--- config.mk ---
export PLATFORM = asap7
export DESIGN_NAME = compare_chunked
export DESIGN_NICKNAME = d
export VERILOG_FILES = /design/src/rtl/compare_pkg.sv /design/src/rtl/compare_step_timer.sv /design/src/rtl/compare_chunked.sv
export SDC_FILE = /design/constraint.sdc
export NUM_CORES = 1
export LEC_CHECK = 0
export BUFFER_PORTS_ARGS = -buffer_cell BUFx2_ASAP7_75t_R
export CAP_MARGIN = 20
export CORE_MARGIN = 0.5
export CORE_UTILIZATION = 57
export CORNER = TC
export CTS_CLUSTER_SIZE = 30
export DETAILED_ROUTE_END_ITERATION = 12
export PLACE_DENSITY = 0.77
export SETUP_SLACK_MARGIN = 2.0
export SLEW_MARGIN = 30
export SYNTH_ARGS = -nofsm -noshare
export SYNTH_HDL_FRONTEND = slang
export SYNTH_SLANG_ARGS = --single-unit
--- constraint.sdc ---
# times in ps, capacitances in fF
create_clock -name clk -period 350 [get_ports clk]
set_input_delay 17.5 -clock clk [delete_from_list [all_inputs] [get_ports clk]]
set_output_delay 17.5 -clock clk [all_outputs]
set_load 2 [all_outputs]
--- src/rtl/compare_pkg.sv ---
// ============================================================================
// compare_pkg : shared types and helpers for the chunk-serial comparator
// Revision    : 1.0
// ============================================================================
`default_nettype none

package compare_pkg;

  typedef enum logic [1:0] {
    IDLE    = 2'd0,
    COMPARE = 2'd1,
    DONE    = 2'd2
  } cmp_state_t;

  function automatic int chunks(input int width, input int chunk);
    return width / chunk;
  endfunction

endpackage

`default_nettype wire

--- src/rtl/compare_step_timer.sv ---
// ============================================================================
// compare_step_timer : STEP_CYCLES down-counter, one-cycle tick per slice step
// Revision           : 1.0
// ============================================================================
`default_nettype none

module compare_step_timer #(
  parameter  int STEP_CYCLES = 1,
  localparam int CW          = $clog2(STEP_CYCLES) + 1
) (
  input  logic clk,
  input  logic rst_n,
  input  logic active,
  output logic tick
);

  localparam logic [CW-1:0] C_LOAD = CW'(STEP_CYCLES - 1);

  logic [CW-1:0] count_q;
  logic [CW-1:0] count_d;

  // While inactive the counter sits preloaded, so the first tick lands
  // exactly STEP_CYCLES edges after the start edge.
  always_comb begin
    tick    = active && (count_q == '0);
    count_d = C_LOAD;
    if (active && !tick) begin
      count_d = count_q - CW'(1);
    end
  end

  always_ff @(posedge clk or negedge rst_n) begin
    if (!rst_n) begin
      count_q <= '0;
    end else begin
      count_q <= count_d;
    end
  end

endmodule

`default_nettype wire

--- src/rtl/compare_chunked.sv ---
// ============================================================================
// compare_chunked : chunk-serial secret comparator, early-exit or constant-time
// Revision        : 1.0
// ============================================================================
`default_nettype none

module compare_chunked
  import compare_pkg::*;
#(
  parameter  int WIDTH       = 8,
  parameter  int CHUNK       = 2,
  parameter  int STEP_CYCLES = 1,
  localparam int NUM_CHUNKS  = chunks(WIDTH, CHUNK),
  localparam int IW          = $clog2(NUM_CHUNKS + 1)
) (
  input  logic             clk,
  input  logic             rst_n,
  input  logic             enable,
  input  logic             restart,
  input  logic             const_time,
  input  logic [WIDTH-1:0] correct_value,
  input  logic [WIDTH-1:0] guessed_value,
  output logic             busy,
  output logic             success,
  output logic             fail,
  output logic [IW-1:0]    match_count
);

  localparam int          NSEL       = 1 << IW;
  localparam logic [IW-1:0] C_LAST_IDX = IW'(NUM_CHUNKS - 1);
  localparam logic [IW-1:0] C_ALL_OK   = IW'(NUM_CHUNKS);

  if ((CHUNK < 1) || (CHUNK > WIDTH) || ((WIDTH % CHUNK) != 0)) begin : g_chk_width
    $error("compare_chunked: WIDTH must be a non-zero multiple of CHUNK");
  end
  if (STEP_CYCLES < 1) begin : g_chk_step
    $error("compare_chunked: STEP_CYCLES must be at least 1");
  end

  cmp_state_t       state_q, state_d;
  logic [IW-1:0]    idx_q, idx_d;
  logic [WIDTH-1:0] op_c_q, op_c_d;
  logic [WIDTH-1:0] op_g_q, op_g_d;
  logic             ct_q, ct_d;
  logic             miss_q, miss_d;
  logic [IW-1:0]    miss_idx_q, miss_idx_d;
  logic             busy_q, busy_d;
  logic             success_q, success_d;
  logic             fail_q, fail_d;
  logic [IW-1:0]    match_count_q, match_count_d;

  logic             tick;
  logic             slice_ok;
  logic [NSEL-1:0]  slice_eq;

  // Pad the per-slice compare vector to a power of two so the IW-bit index
  // selects it without a range mismatch.
  for (genvar gi = 0; gi < NSEL; gi++) begin : g_slice
    if (gi < NUM_CHUNKS) begin : g_real
      assign slice_eq[gi] = (op_c_q[gi*CHUNK +: CHUNK] == op_g_q[gi*CHUNK +: CHUNK]);
    end else begin : g_pad
      assign slice_eq[gi] = 1'b1;
    end
  end

  assign slice_ok = slice_eq[idx_q];

  compare_step_timer #(
    .STEP_CYCLES (STEP_CYCLES)
  ) u_step_timer (
    .clk    (clk),
    .rst_n  (rst_n),
    .active ((state_q == COMPARE) && !restart),
    .tick   (tick)
  );

  always_comb begin
    state_d       = state_q;
    idx_d         = idx_q;
    op_c_d        = op_c_q;
    op_g_d        = op_g_q;
    ct_d          = ct_q;
    miss_d        = miss_q;
    miss_idx_d    = miss_idx_q;
    busy_d        = busy_q;
    success_d     = success_q;
    fail_d        = fail_q;
    match_count_d = match_count_q;

    case (state_q)
      IDLE: begin
        if (!restart && enable) begin
          state_d    = COMPARE;
          op_c_d     = correct_value;
          op_g_d     = guessed_value;
          ct_d       = const_time;
          idx_d      = '0;
          miss_d     = 1'b0;
          miss_idx_d = '0;
          busy_d     = 1'b1;
        end
      end

      COMPARE: begin
        if (restart) begin
          state_d       = IDLE;
          busy_d        = 1'b0;
          success_d     = 1'b0;
          fail_d        = 1'b0;
          match_count_d = '0;
        end else if (tick) begin
          if (!slice_ok && !ct_q) begin
            state_d       = DONE;
            busy_d        = 1'b0;
            fail_d        = 1'b1;
            match_count_d = idx_q;
          end else if (idx_q == C_LAST_IDX) begin
            state_d = DONE;
            busy_d  = 1'b0;
            if (miss_q) begin
              fail_d        = 1'b1;
              match_count_d = miss_idx_q;
            end else if (!slice_ok) begin
              fail_d        = 1'b1;
              match_count_d = idx_q;
            end else begin
              success_d     = 1'b1;
              match_count_d = C_ALL_OK;
            end
          end else begin
            // Constant-time mode remembers only the first mismatch.
            if (!slice_ok && !miss_q) begin
              miss_d     = 1'b1;
              miss_idx_d = idx_q;
            end
            idx_d = idx_q + IW'(1);
          end
        end
      end

      DONE: begin
        if (!enable || restart) begin
          state_d       = IDLE;
          success_d     = 1'b0;
          fail_d        = 1'b0;
          match_count_d = '0;
        end
      end

      default: begin
        state_d = IDLE;
      end
    endcase
  end

  always_ff @(posedge clk or negedge rst_n) begin
    if (!rst_n) begin
      state_q       <= IDLE;
      idx_q         <= '0;
      op_c_q        <= '0;
      op_g_q        <= '0;
      ct_q          <= 1'b0;
      miss_q        <= 1'b0;
      miss_idx_q    <= '0;
      busy_q        <= 1'b0;
      success_q     <= 1'b0;
      fail_q        <= 1'b0;
      match_count_q <= '0;
    end else begin
      state_q       <= state_d;
      idx_q         <= idx_d;
      op_c_q        <= op_c_d;
      op_g_q        <= op_g_d;
      ct_q          <= ct_d;
      miss_q        <= miss_d;
      miss_idx_q    <= miss_idx_d;
      busy_q        <= busy_d;
      success_q     <= success_d;
      fail_q        <= fail_d;
      match_count_q <= match_count_d;
    end
  end

  assign busy        = busy_q;
  assign success     = success_q;
  assign fail        = fail_q;
  assign match_count = match_count_q;

endmodule

`default_nettype wire
==> results of run 1 <==
[area by class of cell]
class                      count  area [µm²]
fill                         198        9.94
sequential                    32        12.1
timing repair buffer          63        4.67
inverter                      13       0.627
multi-input combinational    112        11.8
clock buffer                   7       0.642
clock inverter                 1      0.0729
tie                           32        1.40
tap                           48        1.40
[flip-flops by register name (all words and copies together), names as in the netlist]
signal / count
busy: 1
match_count: 3
op_c_q: 8
miss_idx_q: 3
state_q: 2
op_g_q: 8
success: 1
ct_q: 1
miss_q: 1
fail: 1
idx_q: 3
[layout by cell type (no fill, tap or decap), types with 3 or more instances in the layout]
cell	n
TIEHIx1	32
AND3x1	4
AO21x1	22
NOR2x1	20
XNOR2x2	4
BUFx2	68
OAI22x1	4
OR3x1	6
INVx1	11
XOR2x2	4
AND4x1	3
AOI21x1	3
NAND2x1	10
OA21x2	7
AND2x2	7
DFFASRHQNx1	32
OAI21x1	4
[path summary, 6_finish.rpt]
kind,from,endpoint,slack (ps)
min in group clk,restart,success,9
worst min-delay path,rst_n,success,2
worst max register to register,idx_q[0],miss_idx_q[0],38
max in group asynchronous,rst_n,op_g_q[6],318
worst min register to register,match_count[1],match_count[1],55
worst max-delay path,idx_q[0],miss_idx_q[0],38
[per-stage QoR]
step / setup WS (ps) / std cells / cell area, µm² / total power [mW]
2_1_floorplan: 68.1 / 197 / 26.8 / 0.447
3_3_place_gp: 46.3 / 264 / 29.4 / 0.469
3_5_place_dp: 41.7 / 264 / 29.4 / 0.474
4_1_cts: 38.9 / 307 / 32.7 / 0.545
5_1_grt: 29.0 / 308 / 32.7 / 0.563
6_report: 38.0 / 308 / 32.7 / 0.544
[what timing repair did]
| item | CTS | global route |
|---|---|---|
| setup endpoints to repair | 0 | 0 |
| endpoints found under the hold margin | 51 | 1 |
| setup buffers | 0 | 0 |
| hold buffers | 35 | 1 |
[worst reg2reg max path, stage by stage, from the launching register on]
cell and delay [ps]:
DFFASRHQNx1 102, INVx4 21, AND4x2 44, NOR3x2 22, AO21x1 43, OR3x1 45
OAI22x1 16
[routing by layer]
| metal | GRT usage [%] | share of wire, % |
|---|---|---|
| M7 | 0 | 0 |
| M6 | 0 | 0 |
| M5 | 2.57 | 2.9 |
| M4 | 2.80 | 8.1 |
| M3 | 22.4 | 55 |
| M2 | 20.1 | 34 |
[kinds of logic (layout without fill, tap and decap cells)]
| group | after synthesis | after routing | synth area share (%) |
|---|---|---|---|
| buffers and inverters | 21 | 84 | 5.57 |
| flip-flops | 32 | 32 | 47.8 |
| AND/OR/NAND/NOR | 57 | 57 | 21.4 |
| other | 1 | 32 | 0.172 |
| XOR/XNOR | 10 | 10 | 6.43 |
| AO/OA/AOI/OAI | 45 | 45 | 18.7 |
[power by group]
group,switching [mW],internal [mW]
Sequential,0.0544,0.157
Combinational,0.123,0.143
Clock,0.0368,0.0304
==> impl_metrics.ini, run 1 <==
[synthesis]
syn_area_per_cell_um2 = 0.153
yosysMostFrequentCell = DFFASRHQNx1
synth_common_cells = 32 x DFFASRHQNx1, 22 x AO21x1, 20 x NOR2x1
ys_warn_count = 1
synth_top_area_share_pct = 47.8
yosys-top-cells-area = DFFASRHQNx1 48%, AO21x1 7.6%, NOR2x1 6.9%
ys_seq_area_share_pct = 47.8
ys_types = 32
synth_cells = 166
synth_seq_cells = 32
synth_area_um2 = 25.4
synthArstFlopShare_pct = 100
yosysTopAreaCell = DFFASRHQNx1
yosys_most_used_dff = DFFASRHQNx1

[power]
leakage_nw = 21.1
p_per_area_nw_per_um2 = 16600
vdd_drop_max_mv = 3.57

[finish]
drive_above_1_share_pct = 39.6
fin_util_pct = 76.7
area_delta_synth_final_pct = 28.9
fin_nets = 280
diodes = 0

[critical_path]
cp.depth = 6
cp.arrival_ps = 344
path_class = register to register
cp-start-kind = register
slowest_delay_ps = 102
critPathTopFamily = simple AND/OR/NAND/NOR gates
cp-end-kind = register
crit_chain = INVx4 -> AND4x2 -> NOR3x2 -> AO21x1 -> OR3x1 -> OAI22x1
critPathRequiredTime_ps = 382
critPathMaxFanout = 8
path_buf_inv = 1
r2r_cells = 6
crit_path_top_delay_cell = DFFASRHQNx1

[clocking]
cts_tree = built
clk_latency_ps = 51
htreeDepth = 2
ctsResizeCount = 0
cts_sinks = 32
clkTransAtPathRegs_ps = 33
cts_buffer_depth = 2
cts_root_buf = BUFx2
numCtsBuffers = 5

[timing]
hold_viol = 0
slew_headroom_pct = 56.5
tightest_slew_ps = 139
rsz0062_at_grt = no
hold_ws_ps = 2.39
period_needed_ps = 312
fmax_mhz = 3200
fin_tns_setup_ps = 0
setup_viol = 0
finalClockSkew_ps = 4.89
finalMaxSlewViolations = 0
period_share_pct = 89.2

[global_route]
gr-usage-all-layers_pct = 9.93
grt_max_degree = 36
grt_pass1_vias = 1752
gr-total-overflow = 0
grt_pass1_wl_um = 730

[floorplan]
die_area_um2 = 58.9
die_h_um = 7.68
coreArea_um2 = 42.7
ioPinCount = 27
start_util_pct = 59.5
num_rows = 24
die_w_um = 7.68

[min_path]
hp-class = primary input to async pin

[detailed_routing]
first_pass_iters = 3
vias = 1747
ant_nets = 0
wl_m3_um = 229
wl_um = 420
avgViaCountPerCell = 5.67
wl_m2_um = 143
drc = 0
wl_m4_um = 34
drtIter0Drc = 33
wl_per_cell_um = 1.36

[placed_design]
dpl.hpwl_um = 302
place.gp.congestion = 0.503
port_buffers = 26

[job]
drv_cap = 0

[outcome]
outcome = finished clean
(Power assumes the default switching activity.)
==> run 2, diff against run 1 <==
--- a/config.mk
+++ b/config.mk
@@ -8,11 +8,11 @@
 export BUFFER_PORTS_ARGS = -buffer_cell BUFx2_ASAP7_75t_R
 export CAP_MARGIN = 20
 export CORE_MARGIN = 0.5
-export CORE_UTILIZATION = 57
+export CORE_UTILIZATION = 40
 export CORNER = TC
 export CTS_CLUSTER_SIZE = 30
 export DETAILED_ROUTE_END_ITERATION = 12
-export PLACE_DENSITY = 0.77
+export PLACE_DENSITY = 0.57
 export SETUP_SLACK_MARGIN = 2.0
 export SLEW_MARGIN = 30
 export SYNTH_ARGS = -nofsm -noshare
==> run 2 against run 1 <==
Sequential power barely moved. Clock skew is 0.093 ps higher. First-iteration DRC count fell by 18%. Flip-flop and latch count unchanged. Via count is 0.63% higher. Critical path type unchanged. Critical endpoint unchanged.
==> impl_metrics.ini, run 2 (same netlist as run 1, synthesis figures left out) <==
[outcome]
outcome = finished clean

[timing]
tightest_slew_ps = 147
setup_viol = 0
hold_viol = 0
fin_tns_setup_ps = 0
finalClockSkew_ps = 4.99
slew_headroom_pct = 54.2
rsz0062_at_grt = no
fmax_mhz = 3210
period_share_pct = 89.0
period_needed_ps = 312
finalMaxSlewViolations = 0

[finish]
multi_input_area_um2 = 11.8
fin_nets = 281
design_area_um2 = 33.1
fillers = 341
area_delta_synth_final_pct = 30.2
final_cell_mix = 67 x BUFx2, 32 x DFFASRHQNx1, 32 x TIEHIx1
regArea_um2 = 12.1
diodes = 0
drive_above_1_share_pct = 39.6
biggestRegsByFlops = op_c_q (8), op_g_q (8)
final_common_cell = BUFx2

[power]
clkPwrFrac_pct = 12.4
p_comb_share_pct = 48.7
power_switching_share_pct = 38.7
vdd_drop_max_mv = 3.31
leakage_nw = 21.1
seqPwrFrac_pct = 38.8
p_per_area_nw_per_um2 = 16500
switching_power_mw = 0.211
p_int_mw = 0.334

[detailed_routing]
ant_nets = 0
vias = 1758
drtIter0Drc = 27
wl_um = 428
avgViaCountPerCell = 5.53
wl_per_cell_um = 1.35
first_pass_iters = 2
drc = 0

[critical_path]
critPathMaxFanout = 8
r2r_cells = 6
crit_path_top_delay_cell = DFFASRHQNx1
cp.arrival_ps = 343
slowest_delay_ps = 100
crit_chain = INVx4 -> AND4x2 -> NOR3x2 -> AO21x1 -> OR3x1 -> OAI22x1
cp-end-kind = register
path_class = register to register
critPathRequiredTime_ps = 381
cp-start-kind = register

[clocking]
numCtsBuffers = 5
clkTransAtPathRegs_ps = 27
htreeDepth = 2
cts_tree = built
cts_setup_buffers = 0
clk_latency_ps = 51
cts_sinks = 32
holdBufCountCts = 36
cts_root_buf = BUFx2
cts_buffer_depth = 2
ctsResizeCount = 0

[floorplan]
die_area_um2 = 80.4
die_w_um = 8.97
ioPinCount = 27
num_rows = 29
die_h_um = 8.97
start_util_pct = 41.1
coreArea_um2 = 61.7

[placed_design]
place.gp.congestion = 0.498
place_area_um2 = 29.7
port_buffers = 26
dpl.hpwl_um = 317

[global_route]
grt_pass1_vias = 1718
grt_use_m2_pct = 16.0
grt_use_m4_pct = 2.36
grt_pass1_wl_um = 731
gr-total-overflow = 0
use_m3_pct = 15.1
grt_max_degree = 33
top_usage_layer = M2
gr-usage-all-layers_pct = 7.39

[job]
drv_cap = 0

[min_path]
hp-class = primary input to async pin
## run 2: through the flow
step / cells / worst slack (ps) / hold slack (ps) / total power, mW / util (%)
floorplan: 197 / 68.1 / -3.66 / 0.447 / -
global placement: 275 / 45.3 / 42.1 / 0.473 / 48.2
detailed placement: 275 / 40.9 / 42.4 / 0.475 / 48.2
CTS: 318 / 37.8 / 3.76 / 0.549 / 53.6
global route: 318 / 33.0 / 3.80 / 0.567 / 53.6
finish: 318 / 38.4 / 2.55 / 0.545 / 53.6
## run 2: layout make-up
cell class | instances | area share [%]
sequential | 32 | 36.7
clock buffer | 7 | 2.16
inverter | 13 | 1.90
tap | 58 | 5.11
tie | 32 | 4.23
multi-input combinational | 112 | 35.7
timing repair buffer | 64 | 14.2
## run 2: worst paths after layout
path,from,to,slack (ps)
setup / recovery,idx_q[0],miss_idx_q[0],38
hold reg to reg,match_count[0],match_count[0],56
hold / removal,rst_n,busy,3
min in group clk,restart,success,11
setup reg to reg,idx_q[0],miss_idx_q[0],38
max in group asynchronous,rst_n,idx_q[0],311
## run 2: power groups by stage
stage,clock network [mW],registers (mW),logic (mW)
after CTS,0.0697,0.212,0.267
after detailed placement,0,0.215,0.260
after global routing,0.0723,0.216,0.279
after floorplan,0,0.197,0.250
final,0.0677,0.212,0.265
after global placement,0,0.214,0.259
## run 2: routing by layer
| layer | wire length [µm] | part of all wire, % |
|---|---|---|
| M3 | 220 | 51 |
| M6 | 0 | 0 |
| M7 | 0 | 0 |
| M2 | 174 | 41 |
| M5 | 12 | 2.8 |
| M4 | 21 | 4.9 |
## run 2: critical path: cells and delay by family, from the launching register on
| family | cells | cell delay (ps) |
|---|---|---|
| buffers and inverters | 1 | 22 |
| AO/OA/AOI/OAI | 2 | 60 |
| flip-flops | 1 | 100 |
| AND/OR/NAND/NOR | 3 | 110 |
==> run 3, diff against run 2 <==
--- a/config.mk
+++ b/config.mk
@@ -5,6 +5,7 @@
 export SDC_FILE = /design/constraint.sdc
 export NUM_CORES = 1
 export LEC_CHECK = 0
+export ABC_AREA = 1
 export BUFFER_PORTS_ARGS = -buffer_cell BUFx2_ASAP7_75t_R
 export CAP_MARGIN = 20
 export CORE_MARGIN = 0.5
@@ -12,7 +13,7 @@
 export CORNER = TC
 export CTS_CLUSTER_SIZE = 30
 export DETAILED_ROUTE_END_ITERATION = 12
-export PLACE_DENSITY = 0.57
+export PLACE_DENSITY = 0.56
 export SETUP_SLACK_MARGIN = 2.0
 export SLEW_MARGIN = 30
 export SYNTH_ARGS = -nofsm -noshare
==> run 3 against run 2 <==
Die area grew 8.1%. Routed wire length shrank 0.70%. Sequential power shrank 6%. First-iteration DRC count shrank 30%. Flip-flop and latch count is the same. Sequential share of layout area shrank 2.8 points. Area after synthesis grew 9.2%. Maximum frequency grew 1.1%. Critical endpoint is now match_count[2]. Largest cell class is now multi-input combinational cells.
==> impl_metrics.ini, run 3 <==
[clocking]
htreeDepth = 2
numCtsBuffers = 5
cts_sinks = 32
cts_buffer_depth = 2
cts_root_buf = BUFx2
cts_tree = built
ctsResizeCount = 0
holdBufCountCts = 21
clkTransAtPathRegs_ps = 31
clk_latency_ps = 50
cts_setup_buffers = 0

[floorplan]
die_area_um2 = 87.0
start_util_pct = 41.4
ioPinCount = 27
die_w_um = 9.33
coreArea_um2 = 66.9
num_rows = 30
die_h_um = 9.33

[critical_path]
path_class = register to register
r2r_setup_slack_ps = 42
crit_chain = INVx4 -> BUFx3 -> NOR3x1 -> NOR3x2 -> NAND2x2 -> AOI21x1 -> INVx3 -> NAND2x1 -> OAI21x1
r2r_end = match_count[2]
critPathMaxFanout = 6
critPathTopFamily = simple AND/OR/NAND/NOR gates
crit_path_top_delay_cell = DFFASRHQNx1
cp-end-kind = register
cp.arrival_ps = 341
path_buf_inv = 3
critPathRequiredTime_ps = 383
slowest_delay_ps = 93
reg2reg_from = idx_q[1]
r2r_cells = 9
cp-start-kind = register

[power]
clkPwrFrac_pct = 10.6
switching_power_mw = 0.272
power_switching_share_pct = 44.5
vdd_drop_max_mv = 3.28
leakage_nw = 23.4
p_comb_share_pct = 56.7
p_total_mw = 0.611
seqPwrFrac_pct = 32.7
p_per_area_nw_per_um2 = 17100
p_int_mw = 0.339

[synthesis]
yosys-top-cells-area = DFFASRHQNx1 44%, NAND2x1 10%, OAI21x1 7.2%
synth_cells = 185
yosysMostFrequentCell = NAND2x1
yosysTopAreaCell = DFFASRHQNx1
synth_area_um2 = 27.7
synthArstFlopShare_pct = 100
synth_common_cells = 33 x NAND2x1, 32 x DFFASRHQNx1, 21 x INVx1
ys_seq_area_share_pct = 43.7
ys_types = 28
syn_area_per_cell_um2 = 0.150
synth_top_area_share_pct = 43.7
synth_seq_cells = 32
yosys_most_used_dff = DFFASRHQNx1
ys_warn_count = 1

[timing]
tightest_slew_ps = 141
setup_viol = 0
hold_viol = 0
finalClockSkew_ps = 4.70
fmax_mhz = 3240
period_share_pct = 88.0
finalMaxSlewViolations = 0
setup_slack_ps = 41.8
fin_tns_setup_ps = 0
rsz0062_at_grt = no
period_needed_ps = 308
slew_headroom_pct = 56.0

[global_route]
gr-usage-all-layers_pct = 6.55
use_m3_pct = 13.2
top_usage_layer = M2
grt_use_m2_pct = 14.5
grt_pass1_vias = 1733
grt_max_degree = 35
grt_use_m4_pct = 2.63
grt_pass1_wl_um = 730
gr-total-overflow = 0

[detailed_routing]
ant_nets = 0
drtIter0Drc = 19
first_pass_iters = 2
avgViaCountPerCell = 5.24
wl_um = 425
drc = 0
wl_per_cell_um = 1.24
vias = 1802

[finish]
final_cell_mix = 68 x BUFx2, 33 x NAND2x1, 32 x DFFASRHQNx1, 32 x TIEHIx1, 21 x INVx1
fin_nets = 304
design_area_um2 = 35.8
fin_util_pct = 53.4
diodes = 0
area_delta_synth_final_pct = 28.9
drive_above_1_share_pct = 40.8
final_common_cell = BUFx2
biggestRegsByFlops = op_c_q (8), op_g_q (8)

[placed_design]
place_ws_ps = 38.9
place_area_um2 = 32.5
dpl.hpwl_um = 314
port_buffers = 26
place.gp.congestion = 0.558

[job]
drv_cap = 0

[min_path]
hp-class = primary input to async pin

[outcome]
outcome = finished clean
-- run 3: kinds of logic (layout without fill, tap and decap cells) --
group / after synthesis / after routing / share of synthesized area (%)
buffers and inverters: 28 / 96 / 5.99
AO/OA/AOI/OAI: 49 / 49 / 20.1
other: 1 / 32 / 0.158
XOR/XNOR: 8 / 8 / 4.63
AND/OR/NAND/NOR: 67 / 67 / 25.3
flip-flops: 32 / 32 / 43.7
-- run 3: layout make-up --
| type | count | area [µm²] |
|---|---|---|
| tap | 60 | 1.75 |
| clock buffer | 8 | 0.685 |
| multi-input combinational | 124 | 13.9 |
| sequential | 32 | 12.1 |
| inverter | 24 | 1.18 |
| timing repair buffer | 64 | 4.71 |
| tie | 32 | 1.40 |
| fill | 393 | 31.2 |
-- run 3: how the worst max path moves through the flow --
stage / startpoint / to / slack (ps) / depth (start not counted)
4_1_cts: idx_q[1] / match_count[2] / 39 / 9
5_1_grt: idx_q[1] / match_count[2] / 28 / 9
2_1_floorplan: idx_q[1] / idx_q[0] / 49 / 9
6_report: idx_q[1] / match_count[2] / 42 / 9
3_5_place_dp: idx_q[1] / match_count[0] / 39 / 9
3_3_place_gp: idx_q[1] / miss_q / 42 / 9
-- run 3: power groups by stage --
stage                     logic [mW]  clock network [mW]  registers, mW
after floorplan                0.309                   0          0.200
after global placement         0.344                   0          0.204
after detailed placement       0.343                   0          0.203
after CTS                      0.347              0.0665          0.200
after global routing           0.365              0.0694          0.203
final                          0.347              0.0649          0.200
-- run 3: stage by stage --
step,hold slack (ps),std cells
floorplan,-3.66,216
global placement,44.6,301
detailed placement,44.8,301
CTS,0.758,330
global route,2.76,344
finish,1.09,344
-- run 3: routing by layer --
metal  share of wire [%]  wire length [µm]  up-vias
M1                     -                 -      749
M2                    40               172      990
M3                    52               223       46
M4                   4.7                20       17
M5                   2.4                10        0
M6                     0                 0        0
M7                     0                 0        -
